This run uses the IHP SG13G2 PDK with a modified .lib file. The gates' delay, capacitance and power values were changed, so the results differ from those of the original IHP SG13G2. The other PDK files (.lef, .gds, wire RC) are unchanged.

File: src/rtl/xor_parity_accum.sv
// Frame-based XOR parity accumulator with a valid/ready input and a held result.
// Optional XOR_PARITY_ACCUM_CHECK_EN adds exp_bit/err result checking.
module xor_parity_accum #(
  parameter int unsigned WIDTH     = 3,
  parameter int unsigned FRAME_LEN = 8,
  parameter int unsigned CNT_W     = $clog2(FRAME_LEN + 1)
) (
  input  logic             clk,
  input  logic             rst,
  input  logic             in_valid,
  output logic             in_ready,
  input  logic [WIDTH-1:0] in_data,
  input  logic             in_last,
  output logic             out_valid,
  input  logic             out_ready,
  output logic [WIDTH-1:0] out_parity,
  output logic             out_bit,
`ifdef XOR_PARITY_ACCUM_CHECK_EN
  input  logic             exp_bit,
  output logic             err,
`endif
  output logic [CNT_W-1:0] out_count
);

  localparam logic ACCUM = 1'b0;
  localparam logic HOLD  = 1'b1;

  localparam logic [CNT_W-1:0] LAST_CNT = CNT_W'(FRAME_LEN - 1);

  logic             state_q, state_d;
  logic [WIDTH-1:0] acc_q, acc_d;
  logic [CNT_W-1:0] cnt_q, cnt_d;
  logic [WIDTH-1:0] res_parity_q, res_parity_d;
  logic [CNT_W-1:0] res_count_q, res_count_d;

  logic             accept;
  logic             take;
  logic [WIDTH-1:0] acc_next;
  logic [CNT_W-1:0] cnt_next;

  assign accept   = in_valid && (state_q == ACCUM);
  assign take     = (state_q == HOLD) && out_ready;
  assign acc_next = acc_q ^ in_data;
  assign cnt_next = cnt_q + CNT_W'(1);

  always_comb begin
    state_d      = state_q;
    acc_d        = acc_q;
    cnt_d        = cnt_q;
    res_parity_d = res_parity_q;
    res_count_d  = res_count_q;
    case (state_q)
      ACCUM: begin
        if (accept) begin
          acc_d = acc_next;
          cnt_d = cnt_next;
          // Closing word: capture the result so out_* stay put until the next frame closes.
          if (in_last || (cnt_q == LAST_CNT)) begin
            state_d      = HOLD;
            res_parity_d = acc_next;
            res_count_d  = cnt_next;
          end
        end
      end
      default: begin
        if (take) begin
          state_d = ACCUM;
          acc_d   = '0;
          cnt_d   = '0;
        end
      end
    endcase
  end

  always_ff @(posedge clk) begin
    if (rst) begin
      state_q      <= ACCUM;
      acc_q        <= '0;
      cnt_q        <= '0;
      res_parity_q <= '0;
      res_count_q  <= '0;
    end else begin
      state_q      <= state_d;
      acc_q        <= acc_d;
      cnt_q        <= cnt_d;
      res_parity_q <= res_parity_d;
      res_count_q  <= res_count_d;
    end
  end

  assign in_ready   = (state_q == ACCUM);
  assign out_valid  = (state_q == HOLD);
  assign out_parity = res_parity_q;
  assign out_bit    = ^res_parity_q;
  assign out_count  = res_count_q;

`ifdef XOR_PARITY_ACCUM_CHECK_EN
  logic err_q;

  // Sticky until reset; only evaluated on a result handshake.
  always_ff @(posedge clk) begin
    if (rst) begin
      err_q <= 1'b0;
    end else if (take && (out_bit != exp_bit)) begin
      err_q <= 1'b1;
    end
  end

  assign err = err_q;
`endif

endmodule

File: config.mk
export PLATFORM = ihp-sg13g2
export DESIGN_NAME = xor_parity_accum
export DESIGN_NICKNAME = d
export VERILOG_FILES = /design/src/rtl/xor_parity_accum.sv
export SDC_FILE = /design/constraint.sdc
export NUM_CORES = 1
export LEC_CHECK = 0
export BUFFER_PORTS_ARGS = -buffer_cell sg13g2_buf_2
export CORE_AREA = 18 18 81 84
export CTS_CLUSTER_SIZE = 5
export DETAILED_ROUTE_END_ITERATION = 6
export DIE_AREA = 0 0 99 102
export GPL_TIMING_DRIVEN = 0
export LIB_FILES = /design/modified/sg13g2_stdcell_typ_1p20V_25C.lib
export SYNTH_ARGS = -nofsm -noshare
export SYNTH_HDL_FRONTEND = slang
export SYNTH_SLANG_ARGS = --single-unit
File: constraint.sdc
create_clock -name clk -period 0.92 [get_ports clk]
set_input_delay 0 -clock clk [delete_from_list [all_inputs] [get_ports clk]]
set_output_delay 0 -clock clk [all_outputs]
set_load 0.01 [all_outputs]
File: ihp-sg13g2_excerpts/config.mk
# From ihp-sg13g2/config.mk (excerpt)
# The design's config.mk overrides what is set with ?=.
export DONT_USE_CELLS += \
sg13g2_lgcp_1 \
sg13g2_sighold \
sg13g2_slgcp_1 \
sg13g2_dfrbp_2
export IO_PLACER_V ?= Metal2
export IO_PLACER_H ?= Metal3
export CORE_MARGIN ?= 17.5
export PLACE_DENSITY ?= 0.65
export MIN_ROUTING_LAYER    ?= Metal2
export MAX_ROUTING_LAYER    ?= Metal5
File: ihp-sg13g2_excerpts/tech.lef
# From ihp-sg13g2/lef/sg13g2_tech.lef (excerpt)
LAYER Metal2
  TYPE ROUTING ;
  DIRECTION VERTICAL ;
  PITCH 0.48 ;
  WIDTH 0.20 ;
END Metal2
LAYER Metal3
  TYPE ROUTING ;
  DIRECTION HORIZONTAL ;
  PITCH 0.42 ;
  WIDTH 0.20 ;
END Metal3
LAYER Metal4
  TYPE ROUTING ;
  DIRECTION VERTICAL ;
  PITCH 0.48 ;
  WIDTH 0.20 ;
END Metal4
LAYER Metal5
  TYPE ROUTING ;
  DIRECTION HORIZONTAL ;
  PITCH 0.42 ;
  WIDTH 0.20 ;
END Metal5
# From ihp-sg13g2/lef/sg13g2_stdcell.lef (excerpt)
SITE CoreSite
  CLASS CORE ;
  SIZE 0.48 BY 3.78 ;
END CoreSite
File: ihp-sg13g2_excerpts/setRC.tcl
# From ihp-sg13g2/setRC.tcl (excerpt)
# Resistance in kohm and capacitance in pF, per um of wire. Final timing uses extracted values instead.
set_layer_rc -layer Metal2 -resistance 2.53519E-03 -capacitance 1.69121E-04
set_layer_rc -layer Metal3 -resistance 1.54329E-03 -capacitance 1.82832E-04
set_layer_rc -layer Metal4 -resistance 6.31424E-04 -capacitance 1.66454E-04
set_layer_rc -layer Metal5 -resistance 6.84051E-04 -capacitance 8.57431E-05
set_wire_rc -signal -resistance 2.07259E-03 -capacitance 1.73072E-04
set_wire_rc -clock -resistance 2.48603E-03 -capacitance 1.44812E-04
File: ihp-sg13g2_excerpts/modified/cells.lib
/* modified .lib: these are not the original PDK's values */
/* Excerpt of the modified library that the flow read. Cells: for some kinds of gate, the type with
   the most instances after synthesis of run 1. It also covers part of the worst setup path after
   synthesis of run 1. Some of that path's arcs have their delay table, with only the index points
   near the path's slews and loads. Of an arc's conditions, only those that set its delay on the
   path are kept. Further tables are examples, with their first few index points only. Other cells,
   attributes and tables are omitted. */
/* /design/modified/sg13g2_stdcell_typ_1p20V_25C.lib (modified) */
library (sg13g2_stdcell_typ_1p20V_25C) {
  delay_model : table_lookup;
  capacitive_load_unit (1,pf);
  leakage_power_unit : "1pW";
  time_unit : "1ns";
  voltage_unit : "1V";
  nom_voltage : 1.2;
  power_lut_template (POWER_7x7ds1) {
    variable_1 : input_transition_time;
    variable_2 : total_output_net_capacitance;
  }
  lu_table_template (TIMING_DELAY_7x7ds1) {
    variable_1 : input_net_transition;
    variable_2 : total_output_net_capacitance;
  }
  power_lut_template (passive_POWER_7x1ds1) {
    variable_1 : input_transition_time;
  }
  cell (sg13g2_a21o_2) {
    area : 14.5152;
    pin (X) {
      direction : "output";
      function : "((A1*A2)+B1)";
      timing () {
        related_pin : "A2";
        timing_sense : positive_unate;
        timing_type : combinational;
        when : "!B1";
        cell_rise (TIMING_DELAY_7x7ds1) {
          index_1 ("0.0186, 0.0966, 0.174");
          index_2 ("0.001, 0.0468");
          values ( \
            "0.0450373, 0.083708", \
            "0.062078, 0.101048", \
            "0.074861, 0.114531" \
          );
        }
      }
    }
    pin (A1) {
      direction : "input";
      capacitance : 0.00292772;
    }
    pin (A2) {
      direction : "input";
      capacitance : 0.0029213;
    }
    pin (B1) {
      direction : "input";
      capacitance : 0.00277602;
    }
  }
  cell (sg13g2_a21oi_1) {
    area : 9.072;
    cell_leakage_power : 132.793;
    pin (Y) {
      direction : "output";
      function : "!((A1*A2)+B1)";
      internal_power () {
        related_pin : "B1";
        rise_power (POWER_7x7ds1) {
          index_1 ("0.0186, 0.0966");
          index_2 ("0.001, 0.0234");
          values ( \
            "0.00271188, 0.00325296", \
            "0.00264, 0.00295201" \
          );
        }
      }
    }
    pin (A1) {
      direction : "input";
      capacitance : 0.00304406;
    }
    pin (A2) {
      direction : "input";
      capacitance : 0.00307998;
    }
    pin (B1) {
      direction : "input";
      capacitance : 0.00290707;
    }
  }
  cell (sg13g2_a221oi_1) {
    area : 14.5152;
    pin (Y) {
      direction : "output";
      function : "!((A1*A2)+(B1*B2)+C1)";
      timing () {
        related_pin : "A2";
        timing_sense : negative_unate;
        timing_type : combinational;
        when : "(A1 * B1 * !B2 * !C1)";
        cell_rise (TIMING_DELAY_7x7ds1) {
          index_1 ("0.0186, 0.0966");
          index_2 ("0.001, 0.0234, 0.039");
          values ( \
            "0.0593105, 0.159139, 0.227754", \
            "0.074444, 0.174901, 0.24362" \
          );
        }
      }
    }
    pin (A1) {
      direction : "input";
      capacitance : 0.00299622;
    }
    pin (A2) {
      direction : "input";
      capacitance : 0.00303249;
    }
    pin (B1) {
      direction : "input";
      capacitance : 0.00295378;
    }
    pin (B2) {
      direction : "input";
      capacitance : 0.0030508;
    }
    pin (C1) {
      direction : "input";
      capacitance : 0.00288446;
    }
  }
  cell (sg13g2_and3_1) {
    area : 12.7008;
    cell_leakage_power : 95.3303;
    pin (X) {
      direction : "output";
      function : "(A*B*C)";
      timing () {
        related_pin : "B";
        timing_sense : positive_unate;
        timing_type : combinational;
        cell_rise (TIMING_DELAY_7x7ds1) {
          index_1 ("0.0186, 0.0966, 0.174");
          index_2 ("0.001, 0.0234");
          values ( \
            "0.0564897, 0.099506", \
            "0.0739752, 0.117402", \
            "0.0869569, 0.131333" \
          );
        }
      }
    }
    pin (A) {
      direction : "input";
      capacitance : 0.00284001;
    }
    pin (B) {
      direction : "input";
      capacitance : 0.00281614;
    }
    pin (C) {
      direction : "input";
      capacitance : 0.00282518;
    }
  }
  cell (sg13g2_buf_8) {
    area : 23.5872;
    cell_leakage_power : 630.348;
    pin (X) {
      direction : "output";
      function : "A";
      timing () {
        related_pin : "A";
        timing_sense : positive_unate;
        timing_type : combinational;
        cell_rise (TIMING_DELAY_7x7ds1) {
          index_1 ("0.0186, 0.0966");
          index_2 ("0.001, 0.1872, 0.312");
          values ( \
            "0.0374332, 0.0862364, 0.115627", \
            "0.0627646, 0.112356, 0.141647" \
          );
        }
      }
    }
    pin (A) {
      direction : "input";
      capacitance : 0.00856578;
    }
  }
  cell (sg13g2_dfrbpq_1) {
    area : 48.9888;
    cell_leakage_power : 444.149;
    pin (Q) {
      direction : "output";
      function : "IQ";
      timing () {
        related_pin : "CLK";
        timing_sense : non_unate;
        timing_type : rising_edge;
        cell_rise (TIMING_DELAY_7x7ds1) {
          index_1 ("0.0186, 0.0966");
          index_2 ("0.001, 0.0234, 0.039");
          values ( \
            "0.110982, 0.157305, 0.188059", \
            "0.137657, 0.184388, 0.215225" \
          );
        }
      }
    }
    pin (CLK) {
      direction : "input";
      capacitance : 0.00246502;
      internal_power () {
        rise_power (passive_POWER_7x1ds1) {
          index_1 ("0.0186, 0.0966");
          values ( \
            "0.015576, 0.0150313" \
          );
        }
      }
    }
    pin (D) {
      direction : "input";
      capacitance : 0.00126346;
    }
    pin (RESET_B) {
      direction : "input";
      capacitance : 0.00452713;
    }
    ff (IQ,IQN) {
      clear : "RESET_B'";
      clocked_on : "CLK";
      next_state : "D";
    }
  }
  cell (sg13g2_inv_1) {
    area : 5.4432;
    cell_leakage_power : 37.8019;
    pin (Y) {
      direction : "output";
      function : "!(A)";
      timing () {
        related_pin : "A";
        timing_sense : negative_unate;
        timing_type : combinational;
        cell_rise (TIMING_DELAY_7x7ds1) {
          index_1 ("0.0186, 0.0966, 0.174");
          index_2 ("0.001, 0.0234, 0.039");
          values ( \
            "0.0191252, 0.0789541, 0.119167", \
            "0.0370451, 0.118462, 0.160278", \
            "0.0459971, 0.149758, 0.19645" \
          );
        }
      }
    }
    pin (A) {
      direction : "input";
      capacitance : 0.00326889;
    }
  }
  cell (sg13g2_nand2_1) {
    area : 7.2576;
    cell_leakage_power : 48.7474;
    pin (Y) {
      direction : "output";
      function : "!(A*B)";
    }
    pin (A) {
      direction : "input";
      capacitance : 0.00288593;
    }
    pin (B) {
      direction : "input";
      capacitance : 0.00297812;
    }
  }
  cell (sg13g2_nand2_2) {
    area : 10.8864;
    pin (Y) {
      direction : "output";
      function : "!(A*B)";
      timing () {
        related_pin : "B";
        timing_sense : negative_unate;
        timing_type : combinational;
        cell_fall (TIMING_DELAY_7x7ds1) {
          index_1 ("0.0186, 0.0966");
          index_2 ("0.001, 0.0468");
          values ( \
            "0.0191177, 0.0759154", \
            "0.0326926, 0.0969872" \
          );
        }
      }
    }
    pin (A) {
      direction : "input";
      capacitance : 0.00559162;
    }
    pin (B) {
      direction : "input";
      capacitance : 0.00571313;
    }
  }
  cell (sg13g2_nor2_1) {
    area : 7.2576;
    cell_leakage_power : 71.3142;
    pin (Y) {
      direction : "output";
      function : "!(A+B)";
      timing () {
        related_pin : "A";
        timing_sense : negative_unate;
        timing_type : combinational;
        cell_rise (TIMING_DELAY_7x7ds1) {
          index_1 ("0.0186, 0.0966, 0.174");
          index_2 ("0.001, 0.0234");
          values ( \
            "0.0239103, 0.0985627", \
            "0.037398, 0.116303", \
            "0.0447268, 0.131782" \
          );
        }
      }
    }
    pin (A) {
      direction : "input";
      capacitance : 0.00264539;
    }
    pin (B) {
      direction : "input";
      capacitance : 0.00253958;
    }
  }
  cell (sg13g2_o21ai_1) {
    area : 9.072;
    cell_leakage_power : 131.706;
    pin (Y) {
      direction : "output";
      function : "!((A1+A2)*B1)";
      timing () {
        related_pin : "A1";
        timing_sense : negative_unate;
        timing_type : combinational;
        cell_rise (TIMING_DELAY_7x7ds1) {
          index_1 ("0.0186, 0.0966, 0.174");
          index_2 ("0.001, 0.0234");
          values ( \
            "0.0541416, 0.181138", \
            "0.0772321, 0.207386", \
            "0.092246, 0.22985" \
          );
        }
      }
      internal_power () {
        related_pin : "B1";
        rise_power (POWER_7x7ds1) {
          index_1 ("0.0186, 0.0966");
          index_2 ("0.001, 0.0234");
          values ( \
            "0.00288265, 0.00375682", \
            "0.0026216, 0.00335506" \
          );
        }
      }
    }
    pin (A1) {
      direction : "input";
      capacitance : 0.00289953;
    }
    pin (A2) {
      direction : "input";
      capacitance : 0.00287292;
    }
    pin (B1) {
      direction : "input";
      capacitance : 0.00276028;
    }
  }
  cell (sg13g2_or2_1) {
    area : 9.072;
    cell_leakage_power : 63.1923;
    pin (X) {
      direction : "output";
      function : "(A+B)";
      timing () {
        related_pin : "A";
        timing_sense : positive_unate;
        timing_type : combinational;
        cell_rise (TIMING_DELAY_7x7ds1) {
          index_1 ("0.0186, 0.0966");
          index_2 ("0.001, 0.0234, 0.039");
          values ( \
            "0.043966, 0.095426, 0.129304", \
            "0.0729537, 0.124822, 0.158741" \
          );
        }
      }
    }
    pin (A) {
      direction : "input";
      capacitance : 0.00214781;
    }
    pin (B) {
      direction : "input";
      capacitance : 0.00199849;
    }
  }
  cell (sg13g2_tiehi) {
    area : 7.2576;
    cell_leakage_power : 40.6463;
    pin (L_HI) {
      direction : "output";
      function : "1";
    }
  }
  cell (sg13g2_xnor2_1) {
    area : 14.5152;
    cell_leakage_power : 114.913;
    pin (Y) {
      direction : "output";
      function : "!(A^B)";
      timing () {
        related_pin : "A";
        timing_sense : non_unate;
        timing_type : combinational;
        cell_rise (TIMING_DELAY_7x7ds1) {
          index_1 ("0.0186, 0.0966, 0.174");
          index_2 ("0.001, 0.0234, 0.039");
          values ( \
            "0.028286, 0.0969358, 0.1437", \
            "0.0426077, 0.113663, 0.160617", \
            "0.0515045, 0.128111, 0.17547" \
          );
        }
      }
    }
    pin (A) {
      direction : "input";
      capacitance : 0.00550935;
    }
    pin (B) {
      direction : "input";
      capacitance : 0.00498654;
    }
  }
}
(results with the modified .lib)
Word-level counts from Yosys, hierarchy flattened
Index checks and enable logic that the tools add are counted.

word-level totals
  register bits = 15
  output and inout port bits = 10
  logic and storage cells = 27

operators by class
  add/sub/neg operators = 1
  equality and inequality tests = 2
  mux-type cells = 10
  bitwise operators = 2
  reduce and logical (&&, ||, !) cells = 7

operators with widths
  operator               number
  $mux W4                3
  $mux W3                3
  $add A4 B1 Y4 const B  1
  $eq A4 B3 Y1 const B   1
  $mux W1                4
  $reduce_and A3 Y1      1
  $reduce_xor A3 Y1      1
  $xor A3 B3 Y3          1
  $logic_and A1 B1 Y1    2
  $ne A2 B1 Y1 const B   1
  $reduce_and A2 Y1      1
  $reduce_bool A2 Y1     1
  $logic_or A1 B1 Y1     1
  $not A1 Y1             1

Longest topological paths before layout
Gate-level depths: netlist of run 1.

  depth after elaboration = 5
  mapped depth = 5
  gate-level depth less buffers = 4

Worst setup path after synthesis of run 1
OpenSTA, ideal clock, no wires.

  kind = register to register
  start = reg cnt_q[0]
  end = reg res_count_q[1] (netlist: out_count[1])
  setup time = 0.087 ns
  arrival time = 0.406 ns
  required time = 0.833 ns
  path slack = 0.427 ns
  stages on the path, launching flop included = 5
  clock period less this slack = 0.493 ns
  cell sequence = dfrbpq_1 -> and3_1 -> a21o_2 -> nand2_2 -> a221oi_1

between the ends
  longest elaborated chain between the ends = 3
  elaborated cells on any way between the ends = 4
  classes of those cells = 1 x add/sub; 1 x eq/ne; 2 x reduce/logical

RTL lines
  what                                                                   line  source
  start, declared                                                        32    logic [CNT_W-1:0] cnt_q, cnt_d;
  start signal, assigned                                                 85    cnt_q <= cnt_d;
  parallel branches: the longest is 3 deep, another holds $add A4 B1 Y4  n/a
  end signal, assigned                                                   87    res_count_q <= res_count_d;
  end, declared                                                          34    logic [CNT_W-1:0] res_count_q, res_count_d;

Parallel ways; which one is timed is not known.
A chain may end at the register's enable or synchronous reset.

Final worst setup path of run 1
  start = reg state_q (netlist: out_valid)
  end = reg res_count_q[0] (netlist: out_count[0])

between the ends
  longest elaborated chain between the ends = 3

RTL lines
  what                                  line  source
  start, declared                       30    logic state_q, state_d;
  start signal, assigned                83    state_q <= state_d;
  $not A1 Y1 (no source line) *         n/a
  $logic_and A1 B1 Y1                   41    assign accept = in_valid && (state_q == ACCUM);
  $reduce_and A3 Y1 (no source line) *  n/a

Every way passes the cells marked *; elsewhere a longest branch is shown, timed or not.

The excerpt's cells in the synthesized netlist of run 1
cells by type
  cell type                      number  total area (um2)
  a21oi_1                        18      163.3
  dfrbpq_1                       15      734.8
  o21ai_1                        7       63.5
  nand2_1                        6       43.5
  inv_1                          6       32.7
  nor2_1                         5       36.3
  a221oi_1                       4       58.1
  xnor2_1                        3       43.5
  or2_1                          2       18.1
  buf_8                          1       23.6
  a21o_2                         1       14.5
  and3_1                         1       12.7
  nand2_2                        1       10.9
  tiehi                          1       7.3
  types not in the excerpt (12)  19      212.2
  total                          90      1,475.1

Worst setup path after synthesis of run 1, arc by arc
OpenSTA, ideal clock, no wires.

launch
  kind = register to register
  launch clock arrival = 0.0000 ns

arc by arc
  cell type  arc     transitions  input transition (ns)  fanout  output load (pF)  arc delay (ns)
  dfrbpq_1   CLK->Q  rise->rise   0.0000                 9       0.0244            0.1529
  and3_1     B->X    rise->rise   0.0761                 3       0.0092            0.0852
  a21o_2     A2->X   rise->rise   0.0320                 6       0.0215            0.0653
  nand2_2    B->Y    rise->fall   0.0303                 5       0.0150            0.0389
  a221oi_1   A2->Y   fall->rise   0.0335                 1       0.0012            0.0634

end of the path
  arrival time = 0.4056 ns
  required time = 0.8325 ns
  path slack = 0.4269 ns

(results with the modified .lib)
==> metrics.txt, run 1 <==
# TYPE chip_impl_metric gauge
chip_impl_metric{name="die_width",unit="um"} 99
chip_impl_metric{name="design.die.area",unit="um2"} 10100
chip_impl_info{name="crit-reg2reg-capture",value="out_count[0]"} 1
chip_impl_metric{name="drt_first_iter_violations",unit=""} 33
chip_impl_metric{name="global_route.overflow_total",unit=""} 0
chip_impl_metric{name="largest_net_degree_at_the_start_of_global_routing",unit=""} 9
chip_impl_metric{name="clkLatencyLatePin",unit="ns"} 0.12
chip_impl_metric{name="layout.cell_area.non_filler",unit="um2"} 1900
chip_impl_metric{name="place_ws",unit="ns"} 0.305
chip_impl_metric{name="num_tap_cells",unit=""} 0
chip_impl_metric{name="ff2ff_path_depth",unit=""} 6
chip_impl_metric{name="synth.distinct_cells",unit=""} 26
chip_impl_metric{name="drt_pass_1_iters",unit=""} 4
chip_impl_info{name="cts_tree",value="built"} 1
chip_impl_metric{name="synthesis.instances",unit=""} 90
chip_impl_metric{name="post_synth_instance_area",unit="um2"} 1480
chip_impl_metric{name="via_count",unit=""} 743
chip_impl_metric{name="maxSlewViolCount",unit=""} 0
chip_impl_metric{name="drtAntennaViolNets",unit=""} 0
chip_impl_metric{name="finalHoldViolations",unit=""} 0
chip_impl_metric{name="clock_tree.htree_level_count",unit=""} 2
chip_impl_metric{name="r2r_slack",unit="ns"} 0.29
chip_impl_metric{name="grt_antenna_before_repair",unit=""} 0
chip_impl_metric{name="drv.max_cap_violation_count",unit=""} 0
chip_impl_metric{name="grt_util_all_layers",unit="%"} 4.27
chip_impl_metric{name="yosys_warnings",unit=""} 1
chip_impl_info{name="postSynth.topFlopCell",value="sg13g2_dfrbpq_1"} 1
chip_impl_info{name="crit_end_category",value="flip-flop"} 1
chip_impl_metric{name="place_area",unit="um2"} 1760
chip_impl_metric{name="routed_len_inst",unit="um"} 20.0
chip_impl_metric{name="die_height",unit="um"} 102
chip_impl_metric{name="max_slew_headroom",unit="%"} 94.7
chip_impl_metric{name="clock_sink_count",unit=""} 15
chip_impl_metric{name="post_layout_nonfiller_instances",unit=""} 136
chip_impl_metric{name="hold_slack",unit="ns"} 0.0300
chip_impl_metric{name="clock_skew",unit="ns"} 0.00557
chip_impl_metric{name="worstPathMaxFanout",unit=""} 8
chip_impl_metric{name="vias_per_cell",unit=""} 5.46
chip_impl_metric{name="place.port_buffers",unit=""} 17
chip_impl_metric{name="wirelength",unit="mm"} 2.72
chip_impl_metric{name="finalNetCount",unit=""} 145
chip_impl_metric{name="setup-violations-final",unit=""} 0
chip_impl_metric{name="worst_slew_pin_slew",unit="ns"} 0.133
chip_impl_metric{name="route.detailed.drc",unit=""} 0
chip_impl_metric{name="drv_fanout",unit=""} 0
chip_impl_metric{name="final.period_utilization",unit="%"} 68.4
chip_impl_metric{name="grt_first_pass_wirelength",unit="mm"} 4.62
chip_impl_metric{name="num_io_pins",unit=""} 18
chip_impl_metric{name="numCtsBuffers",unit=""} 5
chip_impl_metric{name="initial_utilization",unit="%"} 36.8
chip_impl_metric{name="placed_cells",unit=""} 125
chip_impl_metric{name="post-cts-setup-buffers",unit=""} 0
chip_impl_metric{name="final_util",unit="%"} 47.3
chip_impl_info{name="timing_worst_setup_path_type",value="reg2reg"} 1
chip_impl_metric{name="hold-path-cell-count",unit=""} 4
chip_impl_metric{name="synth.yosys.seq_area_share",unit="%"} 49.8
chip_impl_metric{name="avgSynthCellArea",unit="um2"} 16.4
chip_impl_metric{name="num-fill-cells",unit=""} 258
chip_impl_metric{name="power-per-cell-area",unit="nW/um2"} 944
chip_impl_info{name="setup_repair_after_global_routing_missed_its_margin",value="no"} 1
chip_impl_metric{name="final_layout_size_suffix_gt1_share",unit="%"} 22.1
chip_impl_metric{name="core-area",unit="um2"} 4010
chip_impl_metric{name="timing.setup.tns",unit="ns"} 0
chip_impl_metric{name="fmax",unit="GHz"} 1.59
chip_impl_info{name="cts.root.buffer_cell",value="sg13g2_buf_2"} 1
chip_impl_info{name="layout_commonest_cell",value="sg13g2_buf_2"} 1
chip_impl_metric{name="row_count",unit=""} 17
chip_impl_metric{name="report.power.total",unit="mW"} 1.79
chip_impl_metric{name="flow.area_growth_from_synthesis",unit="%"} 28.5
chip_impl_info{name="outcome",value="completed"} 1
chip_impl_info{name="crit-reg2reg-launch",value="out_valid"} 1
chip_impl_info{name="layout.cells.most_common_list",value="sg13g2_buf_2 (24), sg13g2_a21oi_1 (18), sg13g2_dfrbpq_1 (15), sg13g2_tiehi (15), sg13g2_o21ai_1 (7)"} 1
chip_impl_metric{name="synth_seq_cells",unit=""} 15
chip_impl_metric{name="worst_slack",unit="ns"} 0.290
chip_impl_metric{name="leakage",unit="nW"} 101
chip_impl_metric{name="num_antenna_cells",unit=""} 0
chip_impl_metric{name="ir_worst_vdd",unit="mV"} 4.51
chip_impl_metric{name="grt_pass1_vias",unit=""} 795
chip_impl_info{name="holdPathEnd",value="cnt_q[2]"} 1
chip_impl_metric{name="critPathArrivalTime",unit="ns"} 0.66
chip_impl_metric{name="path_clk_slew",unit="ns"} 0.03
chip_impl_metric{name="detailed_place_hpwl",unit="mm"} 2.08
chip_impl_metric{name="gpl.final_weighted_congestion",unit=""} 0.464
chip_impl_metric{name="ctsLongestPathBuffers",unit=""} 2
chip_impl_metric{name="worst_ep_required_time",unit="ns"} 0.96
chip_impl_metric{name="period_needed",unit="ns"} 0.630
chip_impl_info{name="hold_path.startpoint",value="out_ready"} 1
chip_impl_info{name="worst_setup_path_start_kind",value="flip-flop"} 1
chip_impl_info{name="hold_path.class",value="in2reg"} 1
## cell usage after synthesis, types with 2 or more instances
library cell      n  area, um2
sg13g2_or2_1      2       18.1
sg13g2_a21oi_1   18        163
sg13g2_inv_1      6       32.7
sg13g2_dfrbpq_1  15        735
sg13g2_nand3b_1   4       50.8
sg13g2_nor3_1     2       18.1
sg13g2_nor2_1     5       36.3
sg13g2_nand2_1    6       43.5
sg13g2_xnor2_1    3       43.5
sg13g2_xor2_1     3       43.5
sg13g2_o21ai_1    7       63.5
sg13g2_a221oi_1   4       58.1
sg13g2_nand3_1    2       18.1
## worst max path at each step
stage,from,endpoint,depth (start not counted)
finish,out_valid,out_count[0],6
global route,out_valid,cnt_q[1],6
CTS,out_valid,cnt_q[3],6
detailed placement,out_valid,cnt_q[3],6
global placement,cnt_q[0],out_parity[0],4
floorplan,cnt_q[0],out_count[1],4
## flip-flops by register name, summed over array words and instances, names as in the netlist
name,flops
out_parity,3
out_valid,1
out_count,4
cnt_q,4
acc_q,3
## layer usage
| layer | share of wire [%] | wire length, um | track usage [%] | vias to the layer above |
|---|---|---|---|---|
| Metal2 | 54 | 1470 | 11.0 | 331 |
| Metal5 | 0 | 0 | 0 | - |
| Metal1 | - | - | - | 403 |
| Metal4 | 1.2 | 33 | 0 | 0 |
| Metal3 | 45 | 1220 | 6.50 | 9 |
## cell type report
class / instances / area (um2) / share of cell area, %
plain buffers: 3 / 39.9 / 2.11
clock buffers: 6 / 54.4 / 2.87
inverters: 7 / 43.5 / 2.30
multi-input cells: 64 / 650 / 34.3
flip-flops and latches: 15 / 735 / 38.8
tie cells: 15 / 109 / 5.74
repair buffers: 26 / 265 / 14.0
## cell families after synthesis
logic type | Yosys count | synth area share (%)
compound gates | 31 | 21.0
xor+xnor | 6 | 5.90
buf+inv | 10 | 5.66
flops | 15 | 49.8
other cells | 1 | 0.492
simple gates | 27 | 17.1
## critical path: stages, from the launching register on
cell and delay (ns):
sg13g2_dfrbpq_1 0.13, sg13g2_buf_8 0.05, sg13g2_buf_1 0.10, sg13g2_inv_4 0.04, sg13g2_nand2_1 0.09, sg13g2_o21ai_1 0.09, sg13g2_a21oi_1 0.03
## timing repair
item / 4_1_cts / 5_1_grt
gates resized for setup: 0 / 0
endpoints found under the hold margin: 9 / 0
hold buffers: 5 / 0
## where the power goes
part	switching, mW	internal (mW)
Clock	0.140	0.133
Sequential	0.0150	1.31
Combinational	0.0885	0.107
Total	0.243	1.55
No activity file was read; power rests on OpenSTA's default activity.
==> run 2: changes to the inputs <==
Settings changed: ABC_AREA set to 1.
Clock period 0.92 ns to 0.8 ns, I/O delays scaled along.
(results with the modified .lib)
==> metrics.txt, run 2 <==
# TYPE chip_impl_metric gauge
chip_impl_metric{name="synth_seq_cells",unit=""} 15
chip_impl_info{name="timing_worst_setup_path_type",value="reg2reg"} 1
chip_impl_metric{name="global_route.overflow_total",unit=""} 0
chip_impl_metric{name="worst_ep_required_time",unit="ns"} 0.84
chip_impl_metric{name="die_height",unit="um"} 102
chip_impl_metric{name="grt_util_all_layers",unit="%"} 3.60
chip_impl_metric{name="route.detailed.drc",unit=""} 0
chip_impl_info{name="outcome",value="completed"} 1
chip_impl_metric{name="flow.area_growth_from_synthesis",unit="%"} 24.5
chip_impl_info{name="synth_top_cell_by_area",value="sg13g2_dfrbpq_1"} 1
chip_impl_metric{name="num_antenna_cells",unit=""} 0
chip_impl_metric{name="synth.distinct_cells",unit=""} 15
chip_impl_metric{name="place_area",unit="um2"} 1650
chip_impl_metric{name="largest_net_degree_at_the_start_of_global_routing",unit=""} 9
chip_impl_metric{name="grt_antenna_before_repair",unit=""} 0
chip_impl_info{name="worst_setup_path_start_kind",value="flip-flop"} 1
chip_impl_metric{name="ir_worst_vdd",unit="mV"} 6.61
chip_impl_metric{name="layout.cell_area.non_filler",unit="um2"} 1740
chip_impl_metric{name="ctsLongestPathBuffers",unit=""} 2
chip_impl_metric{name="wl_metal3",unit="um"} 914
chip_impl_metric{name="crit_buf_inv",unit=""} 0
chip_impl_metric{name="drv.max_cap_violation_count",unit=""} 0
chip_impl_info{name="crit_end_category",value="flip-flop"} 1
chip_impl_metric{name="metal4_wirelength",unit="um"} 15
chip_impl_metric{name="via_count",unit=""} 602
chip_impl_info{name="ys_top_cells_by_count",value="sg13g2_nand2_1 (24), sg13g2_dfrbpq_1 (15), sg13g2_nand2b_1 (14)"} 1
chip_impl_metric{name="synth_simple_gate_area_share",unit="%"} 29.0
chip_impl_metric{name="worstPathMaxFanout",unit=""} 7
chip_impl_metric{name="avgSynthCellArea",unit="um2"} 15.9
chip_impl_info{name="layout.cells.most_common_list",value="sg13g2_nand2_1 (24), sg13g2_buf_2 (23), sg13g2_dfrbpq_1 (15), sg13g2_tiehi (15), sg13g2_nand2b_1 (14)"} 1
chip_impl_metric{name="route.layer.metal2.wl",unit="mm"} 1.39
chip_impl_metric{name="vias_per_cell",unit=""} 4.74
chip_impl_info{name="critical_path.cell_chain",value="o21ai_1, nand2_1, a21oi_1"} 1
chip_impl_metric{name="synth_xor_xnor_area_share",unit="%"} 8.31
chip_impl_metric{name="max_slew_headroom",unit="%"} 89.7
chip_impl_metric{name="report.power.total",unit="mW"} 2.08
chip_impl_metric{name="final.period_utilization",unit="%"} 70.5
chip_impl_metric{name="path_clk_slew",unit="ns"} 0.04
chip_impl_metric{name="design.die.area",unit="um2"} 10100
chip_impl_info{name="critPathSlowestCell",value="sg13g2_o21ai_1"} 1
chip_impl_info{name="cpLargestDelayFamily",value="compound AO/OA/AOI/OAI gates"} 1
chip_impl_metric{name="critPathArrivalTime",unit="ns"} 0.60
chip_impl_metric{name="drt_first_iter_violations",unit=""} 47
chip_impl_metric{name="clock_tree.htree_level_count",unit=""} 2
chip_impl_info{name="hold_path.class",value="in2reg"} 1
chip_impl_metric{name="timing.setup.tns",unit="ns"} 0
chip_impl_metric{name="core-area",unit="um2"} 4010
chip_impl_metric{name="drtAntennaViolNets",unit=""} 0
chip_impl_metric{name="finalNetCount",unit=""} 136
chip_impl_metric{name="row_count",unit=""} 17
chip_impl_info{name="setup_repair_after_global_routing_missed_its_margin",value="no"} 1
chip_impl_metric{name="synth.yosys.seq_area_share",unit="%"} 52.6
chip_impl_metric{name="leakage",unit="nW"} 105
chip_impl_info{name="synth.area.top_cells",value="sg13g2_dfrbpq_1 (53%), sg13g2_nand2_1 (12%), sg13g2_nand2b_1 (9.1%), sg13g2_xnor2_1 (7.3%), sg13g2_nor2b_1 (5.2%)"} 1
chip_impl_metric{name="synth-compound-area-share",unit="%"} 6.88
chip_impl_metric{name="period_needed",unit="ns"} 0.564
chip_impl_info{name="leading_cell_type_by_number_of_instances_after_synthesis",value="sg13g2_nand2_1"} 1
chip_impl_metric{name="fmax",unit="GHz"} 1.77
chip_impl_metric{name="numCtsBuffers",unit=""} 5
chip_impl_metric{name="maxSlewViolCount",unit=""} 0
chip_impl_metric{name="drv_fanout",unit=""} 0
chip_impl_metric{name="routed_len_inst",unit="um"} 18.2
chip_impl_metric{name="setup-violations-final",unit=""} 0
chip_impl_metric{name="yosys_warnings",unit=""} 1
chip_impl_metric{name="synth_top_area_share",unit="%"} 52.6
chip_impl_metric{name="initial_utilization",unit="%"} 34.8
chip_impl_info{name="combinational_family_with_the_most_area_after_synthesis",value="simple AND/OR/NAND/NOR gates"} 1
chip_impl_info{name="cts.root.buffer_cell",value="sg13g2_buf_2"} 1
chip_impl_metric{name="critical_path.max_stage_delay",unit="ns"} 0.23
chip_impl_metric{name="drt_pass_1_iters",unit=""} 4
chip_impl_metric{name="power-per-cell-area",unit="nW/um2"} 1200
chip_impl_metric{name="clock_sink_count",unit=""} 15
chip_impl_metric{name="final_layout_size_suffix_gt1_share",unit="%"} 22.0
chip_impl_metric{name="finalHoldViolations",unit=""} 0
chip_impl_metric{name="clock_skew",unit="ns"} 0.00845
chip_impl_metric{name="place.port_buffers",unit=""} 17
chip_impl_metric{name="wirelength",unit="mm"} 2.32
chip_impl_metric{name="num-fill-cells",unit=""} 263
chip_impl_info{name="postSynth.topFlopCell",value="sg13g2_dfrbpq_1"} 1
chip_impl_metric{name="detailed_place_hpwl",unit="mm"} 1.79
chip_impl_metric{name="clkLatencyLatePin",unit="ns"} 0.12
chip_impl_info{name="layout_commonest_cell",value="sg13g2_nand2_1"} 1
chip_impl_metric{name="gpl.final_weighted_congestion",unit=""} 0.472
chip_impl_metric{name="grt_pass1_vias",unit=""} 677
chip_impl_metric{name="synth.mux.area_fraction",unit="%"} 0
chip_impl_metric{name="post_synth_instance_area",unit="um2"} 1400
chip_impl_metric{name="worst_slew_pin_slew",unit="ns"} 0.258
chip_impl_metric{name="synthesis.instances",unit=""} 88
chip_impl_metric{name="num_tap_cells",unit=""} 0
chip_impl_metric{name="die_width",unit="um"} 99
chip_impl_info{name="maxUsedRoutingLayer",value="Metal4"} 1
chip_impl_metric{name="grt_first_pass_wirelength",unit="mm"} 3.87
chip_impl_metric{name="num_io_pins",unit=""} 18
chip_impl_info{name="cts_tree",value="built"} 1
chip_impl_metric{name="ctsResizeCount",unit=""} 0
## run 2: cell count changes after synthesis, moves of 2 or more
cell,change
sg13g2_or2_1,-2
sg13g2_nand3b_1,-4
sg13g2_o21ai_1,-5
sg13g2_xnor2_1,+4
sg13g2_nand3_1,-2
sg13g2_a221oi_1,-4
sg13g2_nor3_1,-2
sg13g2_a21oi_1,-11
sg13g2_nand2_1,+18
sg13g2_nor2b_1,+8
sg13g2_inv_1,-3
sg13g2_xor2_1,-2
sg13g2_nand2b_1,+13
sg13g2_nor2_1,-4
## run 2: routing by layer
| layer | vias up | GRT usage [%] |
|---|---|---|
| Metal4 | 0 | 0 |
| Metal2 | 254 | 9.50 |
| Metal3 | 2 | 5.31 |
| Metal5 | - | 0 |
| Metal1 | 346 | - |
## run 2: through the flow
stage	hold WS (ns)	setup slack, ns	instances	util [%]
after floorplan	0.0325	0.313	102	-
after global placement	0.115	0.227	119	41.2
after detailed placement	0.114	0.228	119	41.2
after CTS	0.0342	0.211	127	43.4
after global routing	0.0316	0.157	127	43.4
final	0.0410	0.236	127	43.4
## run 2: path summary, 6_finish.rpt
check	slack [ns]	endpoint	cells after the start	from
setup reg to reg	0.24	acc_q[1]	3	out_valid
hold / removal	0.04	out_parity[2]	5	in_data[2]
hold reg to reg	0.20	acc_q[0]	2	acc_q[0]
setup / recovery	0.24	acc_q[1]	3	out_valid
## run 2: worst register-to-register path: cells and delay by family, from the launching register on
family | cells | stage delay (ns)
DFF | 1 | 0.16
and+or+nand+nor | 1 | 0.06
AOI/OAI and AO/OA | 2 | 0.26
## run 2: timing repair
| item | in CTS | in global routing |
|---|---|---|
| hold buffers | 2 | 0 |
| endpoints found under the hold margin | 7 | 0 |
| setup buffers | 0 | 0 |
## run 2: report_power, final
part           internal (mW)  total, mW  switching [mW]
clock                  0.154      0.326           0.172
sequential              1.51       1.53          0.0203
combinational          0.141      0.229          0.0876
total                   1.80       2.08           0.280
## run 2: kinds of logic (layout without fill, tap and decap cells)
logic type | count (synthesis) | in the layout
buf+inv | 5 | 30
simple gates | 49 | 49
xor+xnor | 8 | 8
other cells | 1 | 15
flops | 15 | 15
compound gates | 10 | 10
## run 2: layout make-up
cell class / instances / area, um2 / share of cell area [%]
inverter: 5 / 38.1 / 2.19
multi-input combinational: 67 / 617 / 35.5
clock buffer: 6 / 54.4 / 3.13
timing repair buffer: 19 / 187 / 10.7
tie: 15 / 109 / 6.26
sequential: 15 / 735 / 42.2
